==> src/rtl/alu_pkg.sv <==
// Shared definitions for the ALU issue controller: sizes, instruction
// field positions and the controller state encoding.
package alu_pkg;

    localparam int NUM_REGS = 8;
    localparam int DATA_W   = 8;
    localparam int ADDR_W   = 3;
    localparam int OP_W     = 5;
    localparam int INSTR_W  = 16;
    localparam int CNT_W    = 3;

    localparam int OP_MSB    = 15;
    localparam int OP_LSB    = 11;
    localparam int RD_MSB    = 10;
    localparam int RD_LSB    = 8;
    localparam int RA_MSB    = 7;
    localparam int RA_LSB    = 5;
    localparam int WB_EN_BIT = 4;
    localparam int RSV_MSB   = 3;
    localparam int RSV_LSB   = 0;

    typedef enum logic [1:0] {
        ST_IDLE  = 2'd0,
        ST_ISSUE = 2'd1,
        ST_WAIT  = 2'd2,
        ST_WB    = 2'd3
    } state_t;

endpackage

==> src/rtl/alu_regfile.sv <==
// 8 x 8 register file: one synchronous write port, two asynchronous read ports.
module alu_regfile
    import alu_pkg::*;
(
    input  logic              i_clk,
    input  logic              i_rst_n,
    input  logic              i_we,
    input  logic [ADDR_W-1:0] i_waddr,
    input  logic [DATA_W-1:0] i_wdata,
    input  logic [ADDR_W-1:0] i_raddr_a,
    output logic [DATA_W-1:0] o_rdata_a,
    input  logic [ADDR_W-1:0] i_raddr_b,
    output logic [DATA_W-1:0] o_rdata_b
);

    logic [DATA_W-1:0] regs [NUM_REGS];

    // Storage: reset clears every entry, otherwise single-port write
    always_ff @(posedge i_clk or negedge i_rst_n) begin
        if (!i_rst_n) begin
            for (int i = 0; i < NUM_REGS; i++) begin
                regs[i] <= '0;
            end
        end else if (i_we) begin
            regs[i_waddr] <= i_wdata;
        end
    end

    assign o_rdata_a = regs[i_raddr_a];
    assign o_rdata_b = regs[i_raddr_b];

endmodule

==> src/rtl/alu_issue.sv <==
// Single-issue controller in front of an external fixed-latency ALU.
// Accepts one instruction at a time, presents registered operands, waits
// ALU_LAT cycles for the result, then writes it back and updates flags.
//
// state | meaning
// IDLE  | ready for a load or a new instruction
// ISSUE | o_en_alu strobe with latched operands
// WAIT  | counting ALU latency, result captured on the last WAIT cycle
// WB    | writeback pulse, flags committed
module alu_issue
    import alu_pkg::*;
#(
    parameter int ALU_LAT = 1
) (
    input  logic               i_clk,
    input  logic               i_rst_n,
    input  logic               i_instr_valid,
    output logic               o_instr_ready,
    input  logic [INSTR_W-1:0] i_instr,
    input  logic               i_ld_valid,
    input  logic [ADDR_W-1:0]  i_ld_addr,
    input  logic [DATA_W-1:0]  i_ld_data,
    output logic               o_en_alu,
    output logic [DATA_W-1:0]  o_RD,
    output logic [DATA_W-1:0]  o_RA,
    output logic [OP_W-1:0]    o_aluop,
    input  logic [DATA_W-1:0]  i_alu_out,
    input  logic               i_alu_cy,
    input  logic               i_alu_zy,
    output logic               o_wb_valid,
    output logic [ADDR_W-1:0]  o_wb_addr,
    output logic [DATA_W-1:0]  o_wb_data,
    output logic               o_flag_cy,
    output logic               o_flag_zy,
    output logic               o_busy
);

    localparam logic [CNT_W-1:0] LAT_LAST = CNT_W'(ALU_LAT - 1);

    state_t              state, state_nxt;
    logic [CNT_W-1:0]    cnt;
    logic [ADDR_W-1:0]   rd_q;
    logic                wb_en_q;
    logic [DATA_W-1:0]   res_q;
    logic                res_cy_q, res_zy_q;

    logic [ADDR_W-1:0]   rd_idx, ra_idx;
    logic [DATA_W-1:0]   rd_val, ra_val;
    logic                accept, ld_fire, wb_fire, res_take;
    logic                rf_we;
    logic [ADDR_W-1:0]   rf_waddr;
    logic [DATA_W-1:0]   rf_wdata;

    // Reserved instruction bits are deliberately ignored
    logic unused_rsvd;
    assign unused_rsvd = ^i_instr[RSV_MSB:RSV_LSB];

    assign rd_idx = i_instr[RD_MSB:RD_LSB];
    assign ra_idx = i_instr[RA_MSB:RA_LSB];

    // Loads win over instructions, and only ever land while idle
    assign o_instr_ready = (state == ST_IDLE) && !i_ld_valid;
    assign accept        = i_instr_valid && o_instr_ready;
    assign ld_fire       = (state == ST_IDLE) && i_ld_valid;
    assign wb_fire       = (state == ST_WB) && wb_en_q;
    assign res_take      = (state == ST_WAIT) && (cnt == LAT_LAST);

    // Load and writeback never coincide, so one write port suffices
    assign rf_we    = ld_fire || wb_fire;
    assign rf_waddr = (state == ST_WB) ? rd_q  : i_ld_addr;
    assign rf_wdata = (state == ST_WB) ? res_q : i_ld_data;

    alu_regfile u_regfile (
        .i_clk     (i_clk),
        .i_rst_n   (i_rst_n),
        .i_we      (rf_we),
        .i_waddr   (rf_waddr),
        .i_wdata   (rf_wdata),
        .i_raddr_a (rd_idx),
        .o_rdata_a (rd_val),
        .i_raddr_b (ra_idx),
        .o_rdata_b (ra_val)
    );

    // State register
    always_ff @(posedge i_clk or negedge i_rst_n) begin
        if (!i_rst_n) begin
            state <= ST_IDLE;
        end else begin
            state <= state_nxt;
        end
    end

    // Next-state logic
    always_comb begin
        state_nxt = state;
        case (state)
            ST_IDLE:  if (accept) state_nxt = ST_ISSUE;
            ST_ISSUE: state_nxt = ST_WAIT;
            ST_WAIT:  if (cnt == LAT_LAST) state_nxt = ST_WB;
            ST_WB:    state_nxt = ST_IDLE;
            default:  state_nxt = ST_IDLE;
        endcase
    end

    // Latch operands and instruction fields at accept; they hold until the next accept
    always_ff @(posedge i_clk or negedge i_rst_n) begin
        if (!i_rst_n) begin
            o_RD    <= '0;
            o_RA    <= '0;
            o_aluop <= '0;
            rd_q    <= '0;
            wb_en_q <= 1'b0;
        end else if (accept) begin
            o_RD    <= rd_val;
            o_RA    <= ra_val;
            o_aluop <= i_instr[OP_MSB:OP_LSB];
            rd_q    <= rd_idx;
            wb_en_q <= i_instr[WB_EN_BIT];
        end
    end

    // Latency counter: cleared on the way into WAIT, advances each WAIT cycle
    always_ff @(posedge i_clk or negedge i_rst_n) begin
        if (!i_rst_n) begin
            cnt <= '0;
        end else if (state == ST_ISSUE) begin
            cnt <= '0;
        end else if (state == ST_WAIT) begin
            cnt <= cnt + 1'b1;
        end
    end

    // Capture ALU result and flags on the cycle they are valid
    always_ff @(posedge i_clk or negedge i_rst_n) begin
        if (!i_rst_n) begin
            res_q    <= '0;
            res_cy_q <= 1'b0;
            res_zy_q <= 1'b0;
        end else if (res_take) begin
            res_q    <= i_alu_out;
            res_cy_q <= i_alu_cy;
            res_zy_q <= i_alu_zy;
        end
    end

    // Architectural flags commit in WB whether or not the register is written
    always_ff @(posedge i_clk or negedge i_rst_n) begin
        if (!i_rst_n) begin
            o_flag_cy <= 1'b0;
            o_flag_zy <= 1'b0;
        end else if (state == ST_WB) begin
            o_flag_cy <= res_cy_q;
            o_flag_zy <= res_zy_q;
        end
    end

    assign o_en_alu   = (state == ST_ISSUE);
    assign o_wb_valid = wb_fire;
    assign o_wb_addr  = rd_q;
    assign o_wb_data  = res_q;
    assign o_busy     = (state != ST_IDLE);

endmodule
==> config.mk <==
export PLATFORM = asap7
export DESIGN_NAME = alu_issue
export DESIGN_NICKNAME = d
export VERILOG_FILES = /design/src/rtl/alu_pkg.sv /design/src/rtl/alu_regfile.sv /design/src/rtl/alu_issue.sv
export SDC_FILE = /design/constraint.sdc
export NUM_CORES = 1
export LEC_CHECK = 0
export ABC_AREA = 0
export BUFFER_PORTS_ARGS = -buffer_cell BUFx4_ASAP7_75t_R
export CORE_MARGIN = 1.2
export CORE_UTILIZATION = 55
export CORNER = TC
export DETAILED_ROUTE_END_ITERATION = 8
export PLACE_DENSITY_LB_ADDON = 0.2
export RECOVER_POWER = 25
export SLEW_MARGIN = 20
export SYNTH_ARGS = -nofsm -noshare
export SYNTH_HDL_FRONTEND = slang
export SYNTH_SLANG_ARGS = --single-unit
==> constraint.sdc <==
# times in ps, capacitances in fF
create_clock -name i_clk -period 680 [get_ports i_clk]
set_input_delay 68 -clock i_clk [delete_from_list [all_inputs] [get_ports i_clk]]
set_output_delay 68 -clock i_clk [all_outputs]
set_load 0.5 [all_outputs]
# Word-level counts from Yosys, hierarchy flattened
# Cells that the tools add are included.
# word_totals
regBits	106
in_bits	41
output_inout_bits	38
wordCells	62
# op_classes
n_addsub	1
n_lt_le_gt_ge	4
eq_ne	5
mux	16
n_bitwise	3
reduce_logical	13
# op_table
cell	n
$bwmux W64	1
$bmux W8 S3	2
$mux W8	6
$demux W8 S3	1
$ge A4 B4 Y1 const B	3
$not A3 Y4	3
$mux W3	3
$pmux W2 S4	1
$logic_and A1 B1 Y1	6
$eq A2 B2 Y1 const B	2
$lt A4 B1 Y1 const B	1
$mux W2	2
$reduce_bool A2 Y1	2
$add A3 B1 Y3 const B	1
$logic_not A3 Y1	1
$eq A2 B1 Y1 const B	1
$logic_not A2 Y1	1
$ne A2 B1 Y1 const B	1
$ne A2 B2 Y1 const B	1
$reduce_and A2 Y1	1
$logic_not A1 Y1	1
$logic_or A1 B1 Y1	1

# Longest topological paths before layout
# Gate-level depths: netlist of the first run.
# logic_depth
depth_word	8
mapped_depth	7
mapped_depth_nobuf	4

# Hierarchy
# A second synthesis of the first run with hierarchy kept.
# hier_totals
hier_cells	654
hier_area_um2	90.134
# by_module_without_submodules
module	instances	cells_per_inst	area_per_inst_um2	seq_area_each_um2
alu_regfile	1	438	59.224	24.261
alu_issue	1	216	30.910	15.921

# Worst setup path before layout of the first run
# Ideal clock, no wire load.
# synth_timing
path_type	flip-flop to flip-flop
from	register state[0]
to	register u_regfile.regs[24] (netlist name)
setup_ps	19.0
arrival_time_ps	264.3
required_time_ps	661.0
slack_ps	396.7
stages_incl_launch_ff	6
n_path_buf	1
synth_period_minus_slack_ps	283.3
cell_sequence	DFFASRHQNx1 -> OR2x2 -> OR3x1 -> BUFx2 -> AOI22x1 -> OA21x2
# synth_via
elab_chain_cells	8
elab_cells_between_ends	14
classes_between	order compare (2); eq/ne (1); mux (5); bitwise (1); reduce/logical (5)
# synth_rtl
item	line_no	source
start, declared	alu_issue.sv:40	state_t state, state_nxt;
start signal, assigned	alu_issue.sv:90	state <= state_nxt;
$eq A2 B2 Y1	alu_issue.sv:65, alu_issue.sv:70, alu_issue.sv:71	
$mux W3	alu_issue.sv:70	assign rf_waddr = (state == ST_WB) ? rd_q : i_ld_addr;
$not A3 Y4 (not written as such)	alu_regfile.sv:25	regs[i_waddr] <= i_wdata;
$ge A4 B4 Y1 (not written as such) / $lt A4 B1 Y1 (equally long branches)	alu_regfile.sv:25	
$logic_and A1 B1 Y1 (not written as such)	alu_regfile.sv:25	
$mux W8 (not written as such)	alu_regfile.sv:25	
$demux W8 S3	alu_regfile.sv:25	
$bwmux W64	alu_regfile.sv:25	
end signal, assigned by index	alu_regfile.sv:25	
end, declared	alu_regfile.sv:16	logic [DATA_W-1:0] regs [NUM_REGS];
# Several ways; a longest one is shown, not always the timed one.
# A chain may end at the register's enable or synchronous reset.

# Final worst setup path of the first run
# layout_timing
from	register state[0]
to	register u_regfile.regs[12] (netlist name)
# The elaborated chain is that of the path after synthesis.

==> results.md, run 1 <==
* # setup viols final at 0
* Fillers at 903
* Async set-or-reset flop fraction in the synthesized netlist at 100%
* Worst R2R Setup Slack at 220 ps
* Top-count cell post-synth: DFFASRHQNx1
* Sequential share of power at 44.5%
* Commonest register cell after synthesis: DFFASRHQNx1
* Area delta synth->final at 13.0%
* Vias at 6,905
* First-pass GRT wire length at 3.23 mm
* Gr usage total at 10.4%
* Post-layout nets at 839
* Largest net degree at the start of global routing at 107
* H-tree levels at 3
* Fmax at 2170 MHz
* Root Driver: BUFx4
* Peak supply drop at 0.00209 V
* Critical path endpoint category: flip-flop
* Max Slew Vio Count at 0
* PortBufs at 74
* Clk pin slew, worst setup/hold paths at 35 ps
* Total net switching power at 343 uW
* Worst skew pair latency at 70 ps
* Critical Path RT at 729 ps
* CP Class: reg2reg
* Cell area after synthesis at 95.3 um2
* ANT cells at 0
* Pre-antenna DRT Iters at 4
* Die width at 15.6 um
* Starting Density at 56.3%
* Final worst setup slack at 220 ps
* Post-CTS Hold Fix Bufs at 0
* Max Buffers Root-to-Sink at 2
* Core area at 169 um2
* WL M3 at 998 um
* Synth Register Bits at 106
* Seq/Total Area, Yosys at 42.2%
* Initial DRC count at 227
* Vias in the first global route at 6,017
* Top cell type's share of synthesized area at 42.2%
* Routability-driven placement congestion ratio at 0.601
* Post-cts sizing count at 0
* DP Wirelength at 1.46 mm
* Crit Path Max Fanout at 26
* Top area cells in the synthesized netlist: DFFASRHQNx1, NAND2x1, OA211x2, OA21x2, AOI211x1
* Slew @ Worst Pin at 216 ps
* Min Tclk post-route at 460 ps
* M4 WL at 282 um
* Yosys top cell by area: DFFASRHQNx1
* Final period util at 67.7%
* DP Worst Slack at 234 ps
* Status: finished, final reports clean
* Post-DRT Antenna Nets at 0
* Synth top cells by count: DFFASRHQNx1, NAND2x1, INVx1, OA21x2, OA211x2
* Worst path arrival time at 509 ps
* Die Y at 15.6 um
* Sw Share at 36.7%
* Largest stage delay, worst path at 143 ps
* Residual DRC count at 0
* Crit-path slowest cell: DFFASRHQNx1
* Worst hold path class: in2async
* Crit-path cells: INVx2 > OR3x1 > BUFx3 > AO21x1 > AOI21x1
* Ratio of cells with drive above 1 in the final layout at 29.8%
* Comb power frac at 44.2%
* Final count of hold timing violations at 0
* RR Endpoint: u_regfile.regs[12]
* Routed len/inst at 2.31 um
* Clk_skew at 5.64 ps
* Max Cap Viol at 0
* Clock sink total at 106
* Setup TNS at 0 ps
* P_int at 591 uW
* Post-Route WL at 2.08 mm
* Syn_area_per_cell at 0.143 um2
* Die area at 242 um2
* CP Launch Type: flip-flop
* Yosys warning count at 1
* Power Dens Cells at 8670 nW/um2
* DR vias/cell at 7.68
* Instance area after placement at 105 um2
* Critical R2R Launch: state[0]
* Total CTS buffers at 9
* Power share of the clock group at 11.3%
* CTS tree: built
* # IOs at 79
* Routed M2 length at 722 um
* # Post-CTS Setup Buffers at 0
* # rows at 48
* Cell area after layout at 108 um2
* Slew margin rel. at 32.6%
* Synth unique cells at 29
* Worst R2R Path Depth at 5
* RSZ-0062 raised after global routing: no
* Cells after synthesis at 667
* Overflow after GRT at 0
* Leak at 68.2 nW
-- cells in the final DEF (no fill, tap or decap), types with 24 or more instances in the layout --
cell / count
AO21x1: 47
AO221x1: 24
AOI211x1: 32
AOI21x1: 33
BUFx4: 82
DFFASRHQNx1: 106
INVx1: 76
NAND2x1: 78
OA211x2: 56
OA21x2: 60
TIEHIx1: 106
-- worst max path at each step --
stage / start / to / slack (ps) / cells after the start
after floorplan: state[0] / u_regfile.regs[24] / 397 / 5
after global placement: state[0] / u_regfile.regs[13] / 235 / 5
after detailed placement: state[0] / u_regfile.regs[10] / 234 / 5
after CTS: state[0] / u_regfile.regs[10] / 233 / 5
after global routing: state[0] / u_regfile.regs[10] / 211 / 5
final: state[0] / u_regfile.regs[12] / 220 / 5
-- state kept, by name (all words and copies together), names as in the netlist, 2 cells and up --
register and cells:
o_aluop 5, u_regfile.regs 64, o_wb_addr 3, o_RA 8, state 2, o_RD 8
o_wb_data 8, cnt 3
-- layer usage --
layer / up-vias / GRT usage [%] / part of all wire, %
M6: 0 / 0 / 0
M2: 3784 / 25.4 / 35
M4: 71 / 2.37 / 14
M7: - / 0 / 0
M3: 551 / 20.2 / 48
M5: 0 / 3.15 / 3.7
M1: 2499 / - / -
-- area by class of cell --
type	count	area, um2	share of cell area [%]
Clock buffer	13	1.57	1.46
Tie cell	106	4.64	4.31
Sequential cell	106	40.2	37.3
Timing Repair Buffer	79	8.30	7.71
Clock inverter	3	0.233	0.217
Tap cell	96	2.80	2.60
Multi-Input combinational cell	419	46.5	43.2
Inverter	77	3.38	3.14
-- critical path, delay by kind of cell (launching register included) --
kind	cells	cell delay [ps]
AOI/OAI and AO/OA	2	77
buffers and inverters	2	101
DFF	1	143
and+or+nand+nor	1	101
-- power groups by stage --
stage                     Clock (mW)  Combinational, mW  Sequential, mW
after floorplan                    0              0.338           0.401
after global placement             0              0.402           0.419
after detailed placement           0              0.410           0.422
after CTS                      0.106              0.411           0.416
after global routing           0.111              0.433           0.422
final                          0.106              0.412           0.415
-- cell families (layout without fill, tap and decap cells) --
kind of cell / count (synthesis) / in the layout / synth area share [%]
AND/OR/NAND/NOR: 143 / 143 / 13.7
XOR/XNOR: 2 / 2 / 0.337
other: 1 / 106 / 0.0459
buffers and inverters: 141 / 172 / 8.95
AO/OA/AOI/OAI: 274 / 274 / 34.8
flip-flops: 106 / 106 / 42.2
-- stage by stage --
| stage | cells | power (mW) | hold slack [ps] | utilization (%) |
|---|---|---|---|---|
| 2_1_floorplan | 772 | 0.740 | 46.8 | - |
| 3_3_place_gp | 881 | 0.821 | 58.0 | 62.2 |
| 3_5_place_dp | 881 | 0.832 | 58.6 | 62.2 |
| 4_1_cts | 897 | 0.933 | 20.7 | 63.3 |
| 5_1_grt | 899 | 0.966 | 16.5 | 63.6 |
| 6_report | 899 | 0.933 | 14.7 | 63.6 |
Power figures use the tool's default switching activity.
==> run 2, diff against run 1 <==
--- a/config.mk
+++ b/config.mk
@@ -8,7 +8,7 @@
 export ABC_AREA = 0
 export BUFFER_PORTS_ARGS = -buffer_cell BUFx4_ASAP7_75t_R
 export CORE_MARGIN = 1.2
-export CORE_UTILIZATION = 55
+export CORE_UTILIZATION = 54
 export CORNER = TC
 export DETAILED_ROUTE_END_ITERATION = 8
 export PLACE_DENSITY_LB_ADDON = 0.2
==> constraint.sdc (replaced) <==
# times in ps, capacitances in fF
create_clock -name i_clk -period 380 [get_ports i_clk]
set_input_delay 38 -clock i_clk [delete_from_list [all_inputs] [get_ports i_clk]]
set_output_delay 38 -clock i_clk [all_outputs]
set_load 0.5 [all_outputs]
==> run 2 against run 1 <==
Die area increased by 1.6%. Sequential cell count unchanged. Highest routed layer unchanged. Clock skew fell by 0.57 ps. Hold slack got worse by 5.4 ps. Largest power group is now combinational cells.
==> results.md, run 2 (synthesized netlist as in run 1, its figures left out) <==
* Status: finished, final reports clean
* Pre-antenna DRT Iters at 4
* Critical path's top delay family: simple AND/OR/NAND/NOR gates
* WL M3 at 1.07 mm
* Fmax at 2900 MHz
* Vias at 7,079
* Sequential share of power at 43.9%
* Overflow after GRT at 0
* CP Launch Type: flip-flop
* Starting Density at 55.6%
* Min Tclk post-route at 344 ps
* # setup viols final at 0
* Total net switching power at 620 uW
* H-tree levels at 3
* DR vias/cell at 7.64
* Critical Path RT at 431 ps
* Comb power frac at 46.4%
* Final worst setup slack at 35.5 ps
* Most flop-heavy register: u_regfile.regs
* Core area at 171 um2
* First-pass GRT wire length at 3.31 mm
* Clock sink total at 106
* Max Cap Viol at 0
* DP Wirelength at 1.49 mm
* Power Dens Cells at 15,200 nW/um2
* Post-DRT Antenna Nets at 0
* Top sig layer: M5
* Crit Path Max Fanout at 16
* Die width at 15.7 um
* Die area at 246 um2
* Worst hold path class: in2reg
* # IOs at 79
* Slew @ Worst Pin at 191 ps
* Crit-path cells: NOR2x2 > OR3x1 > AOI22x1 > OA21x2
* Max Slew Vio Count at 0
* Vias in the first global route at 6,318
* CP Buf/Inv Count at 0
* Slew margin rel. at 40.2%
* Post-layout nets at 867
* Critical path endpoint category: flip-flop
* Initial DRC count at 266
* Final period util at 90.7%
* M4 WL at 273 um
* Fin cells at 926
* Setup TNS at 0 ps
* Largest stage delay, worst path at 105 ps
* DP Worst Slack at 40.4 ps
* Hold Slack at 9.29 ps
* Clk pin slew, worst setup/hold paths at 30 ps
* Leak at 70.3 nW
* CTS tree: built
* Cell area after layout at 109 um2
* Worst R2R Setup Slack at 36 ps
* Power, Total at 1.66 mW
* Gr usage total at 10.6%
* RSZ-0062 raised after global routing: no
* CP Class: reg2reg
* Final core occ at 63.7%
* Largest register FFs at 64
* Max Buffers Root-to-Sink at 2
* Worst skew pair latency at 68 ps
* Post-Route WL at 2.14 mm
* Die Y at 15.7 um
* PortBufs at 74
* Area delta synth->final at 14.6%
* Total CTS buffers at 9
* Post-CTS Hold Fix Bufs at 11
* Residual DRC count at 0
* Routed M2 length at 720 um
* # Post-CTS Setup Buffers at 0
* Final count of hold timing violations at 0
* Most frequent cells in the layout: DFFASRHQNx1, TIEHIx1, BUFx4, NAND2x1, INVx1
* # rows at 48
* ANT cells at 0
* Ratio of cells with drive above 1 in the final layout at 32.0%
* Post-cts sizing count at 0
* Worst path arrival time at 395 ps
* P_int at 1.04 mW
* Routability-driven placement congestion ratio at 0.564
* Crit-path slowest cell: DFFASRHQNx1
* Power share of the clock group at 9.8%
* Sw Share at 37.3%
* Instance area after placement at 107 um2
* Largest net degree at the start of global routing at 107
* Clk_skew at 5.07 ps
* Peak supply drop at 0.00358 V
* Routed len/inst at 2.31 um
* DP Cell Count at 895
* Root Driver: BUFx4
## run 2: cell count changes in the layout (fill, tap and decap cells not counted), sizes merged
cell / change
BUF: +25
INV: +2
## run 2: area by class of cell
class	count	area, um2
Clock buffer	10	0.991
Clock inverter	5	0.379
Fill cell	887	62.2
Inverter	77	3.38
Multi-Input combinational cell	419	46.5
Sequential cell	106	40.2
Tap cell	96	2.80
Tie cell	106	4.64
Timing Repair Buffer	107	10.3
## run 2: final timing paths
path | from | end | depth (start not counted)
setup / recovery | state[1] | u_regfile.regs[25] | 4
hold / removal | i_instr[12] | o_aluop[1] | 3
setup reg to reg | state[1] | u_regfile.regs[25] | 4
hold reg to reg | u_regfile.regs[15] | u_regfile.regs[15] | 1
max in group asynchronous | i_rst_n | u_regfile.regs[15] | 5
min in group asynchronous | i_rst_n | o_aluop[4] | 4
## run 2: power by group through the flow
stage                     Clock [mW]  Combinational [mW]  Sequential (mW)
after detailed placement           0               0.766            0.742
after global routing           0.174               0.808            0.742
after CTS                      0.164               0.770            0.729
after global placement             0               0.754            0.736
after floorplan                    0               0.606            0.718
final                          0.162               0.771            0.729
## run 2: per-layer routing
| metal | vias to the layer above | track usage (%) |
|---|---|---|
| M7 | - | 0 |
| M6 | 0 | 0 |
| M5 | 0 | 2.83 |
| M4 | 73 | 2.99 |
| M3 | 546 | 21.4 |
| M2 | 3906 | 24.5 |
| M1 | 2554 | - |
## run 2: worst min-delay path: stages
cell and delay [ps]:
BUFx4 21, AND2x2 19, AO21x1 17
==> run 3, diff against run 2 <==
==> constraint.sdc (replaced) <==
# times in ps, capacitances in fF
create_clock -name i_clk -period 380 [get_ports i_clk]
set_input_delay 19 -clock i_clk [delete_from_list [all_inputs] [get_ports i_clk]]
set_output_delay 19 -clock i_clk [all_outputs]
set_load 0.5 [all_outputs]
==> run 3 against run 2 <==
Final area is 1.9% higher. Sequential share of layout area is 0.70 points lower. Core utilization is 1.2 points higher. Via count is 0.38% lower. Sequential power is 0.5% higher. Sequential cell count stayed put.
==> results.md, run 3 (synthesized netlist as in run 1, its figures left out) <==
* Final count of hold timing violations at 0
* Largest net degree at the start of global routing at 107
* Critical Path RT at 430 ps
* Vias at 7,052
* Crit-path slowest cell: DFFASRHQNx1
* Initial DRC count at 240
* Worst hold path class: in2reg
* Hold Slack at 8.18 ps
* Worst path arrival time at 397 ps
* Vias in the first global route at 6,471
* Critical path endpoint category: flip-flop
* CP Launch Type: flip-flop
* Largest register FFs at 64
* Max Cap Viol at 0
* Starting Density at 55.6%
* Die area at 246 um2
* Die width at 15.7 um
* Instance area after placement at 107 um2
* Root Driver: BUFx4
* Post-DRT Antenna Nets at 0
* Clk_skew at 5.08 ps
* Max Buffers Root-to-Sink at 2
* Gr usage total at 10.7%
* Total CTS buffers at 9
* Slew @ Worst Pin at 213 ps
* Max Slew Vio Count at 0
* First-pass GRT wire length at 3.33 mm
* RSZ-0062 raised after global routing: no
* Power, Total at 1.72 mW
* Leak at 72.9 nW
* Clk pin slew, worst setup/hold paths at 30 ps
* WL M3 at 1.06 mm
* CP Buf/Inv Count at 0
* Ratio of cells with drive above 1 in the final layout at 33.6%
* # IOs at 79
* Worst skew pair latency at 67 ps
* # rows at 48
* Routed M2 length at 715 um
* CP Class: reg2reg
* Final period util at 91.2%
* Post-cts sizing count at 0
* Slew margin rel. at 33.4%
* M4 WL at 288 um
* RR Endpoint: u_regfile.regs[40]
* Peak supply drop at 0.00388 V
* Hold path start: i_instr[14]
* DR vias/cell at 7.46
* Crit-path cells: NOR2x2 > OR3x1 > AOI22x1 > OA21x2
* Residual DRC count at 0
* ANT cells at 0
* Core area at 171 um2
* Routability-driven placement congestion ratio at 0.577
* H-tree levels at 3
* Post-Route WL at 2.16 mm
* Area delta synth->final at 16.9%
* Die Y at 15.7 um
* # setup viols final at 0
* Status: finished, final reports clean
* Critical path's top delay family: simple AND/OR/NAND/NOR gates
* Most flop-heavy register: u_regfile.regs
* Setup TNS at 0 ps
* PortBufs at 74
* Power Dens Cells at 15,400 nW/um2
* Most frequent cells in the layout: DFFASRHQNx1, TIEHIx1, BUFx4, NAND2x1, INVx1
* Fmax at 2890 MHz
* Clock sink total at 106
* Routed len/inst at 2.28 um
* Final core occ at 64.9%
* Pre-antenna DRT Iters at 4
* Post-layout nets at 885
* DP Wirelength at 1.50 mm
* Overflow after GRT at 0
* Cell area after layout at 111 um2
* Worst R2R Setup Slack at 33 ps
* CTS tree: built
* Crit Path Max Fanout at 16
* Largest stage delay, worst path at 106 ps
* Min Tclk post-route at 347 ps
* WHS Path Cells at 4
* End of the worst hold path: o_aluop[3]
* Critical R2R Launch: state[0]
* Worst R2R Path Depth at 4
run 3: how the worst max path moves through the flow:
stage / startpoint / endpoint / slack [ps] / cells after the start
after global routing: state[0] / u_regfile.regs[26] / 20 / 4
after floorplan: state[0] / u_regfile.regs[24] / 97 / 5
after detailed placement: state[0] / u_regfile.regs[39] / 39 / 4
after CTS: state[0] / u_regfile.regs[24] / 35 / 4
final: state[0] / u_regfile.regs[40] / 33 / 4
after global placement: state[0] / u_regfile.regs[39] / 42 / 4
run 3: worst reg2reg max path: cells and delay by family (launching register included):
family          cells  stage delay, ps
compound gates      2              95
simple gates        2             130
flops               1             106
run 3: through the flow:
step / setup slack [ps] / std cells
floorplan: 96.7 / 772
CTS: 35.1 / 938
detailed placement: 38.6 / 895
global route: 20.1 / 945
finish: 33.4 / 945
global placement: 41.6 / 895
run 3: routing by layer:
metal	share of wire, %	track usage [%]	up-vias
M6	0	0	0
M5	4.1	3.48	0
M1	-	-	2591
M3	49	21.6	567
M4	13	3.02	81
M7	0	0	-
M2	33	24.3	3813
run 3: what timing repair did:
action | CTS | global route
hold buffers | 27 | 5
hold endpoints to repair | 16 | 28
setup buffers | 0 | 0
endpoints found under the setup margin | 0 | 0
run 3: final cells by class:
| type | instances | area [um2] |
|---|---|---|
| Multi-Input combinational cell | 419 | 46.5 |
| Clock inverter | 1 | 0.102 |
| Inverter | 77 | 3.38 |
| Fill cell | 906 | 60.1 |
| Tie cell | 106 | 4.64 |
| Timing Repair Buffer | 125 | 11.6 |
| Clock buffer | 15 | 2.08 |
| Sequential cell | 106 | 40.2 |
| Tap cell | 96 | 2.80 |
run 3: power breakdown:
part           leakage (nW)  internal, mW  switching (mW)
clock                  2.91         0.106           0.109
combinational          50.9         0.408           0.362
sequential             19.1         0.585           0.148
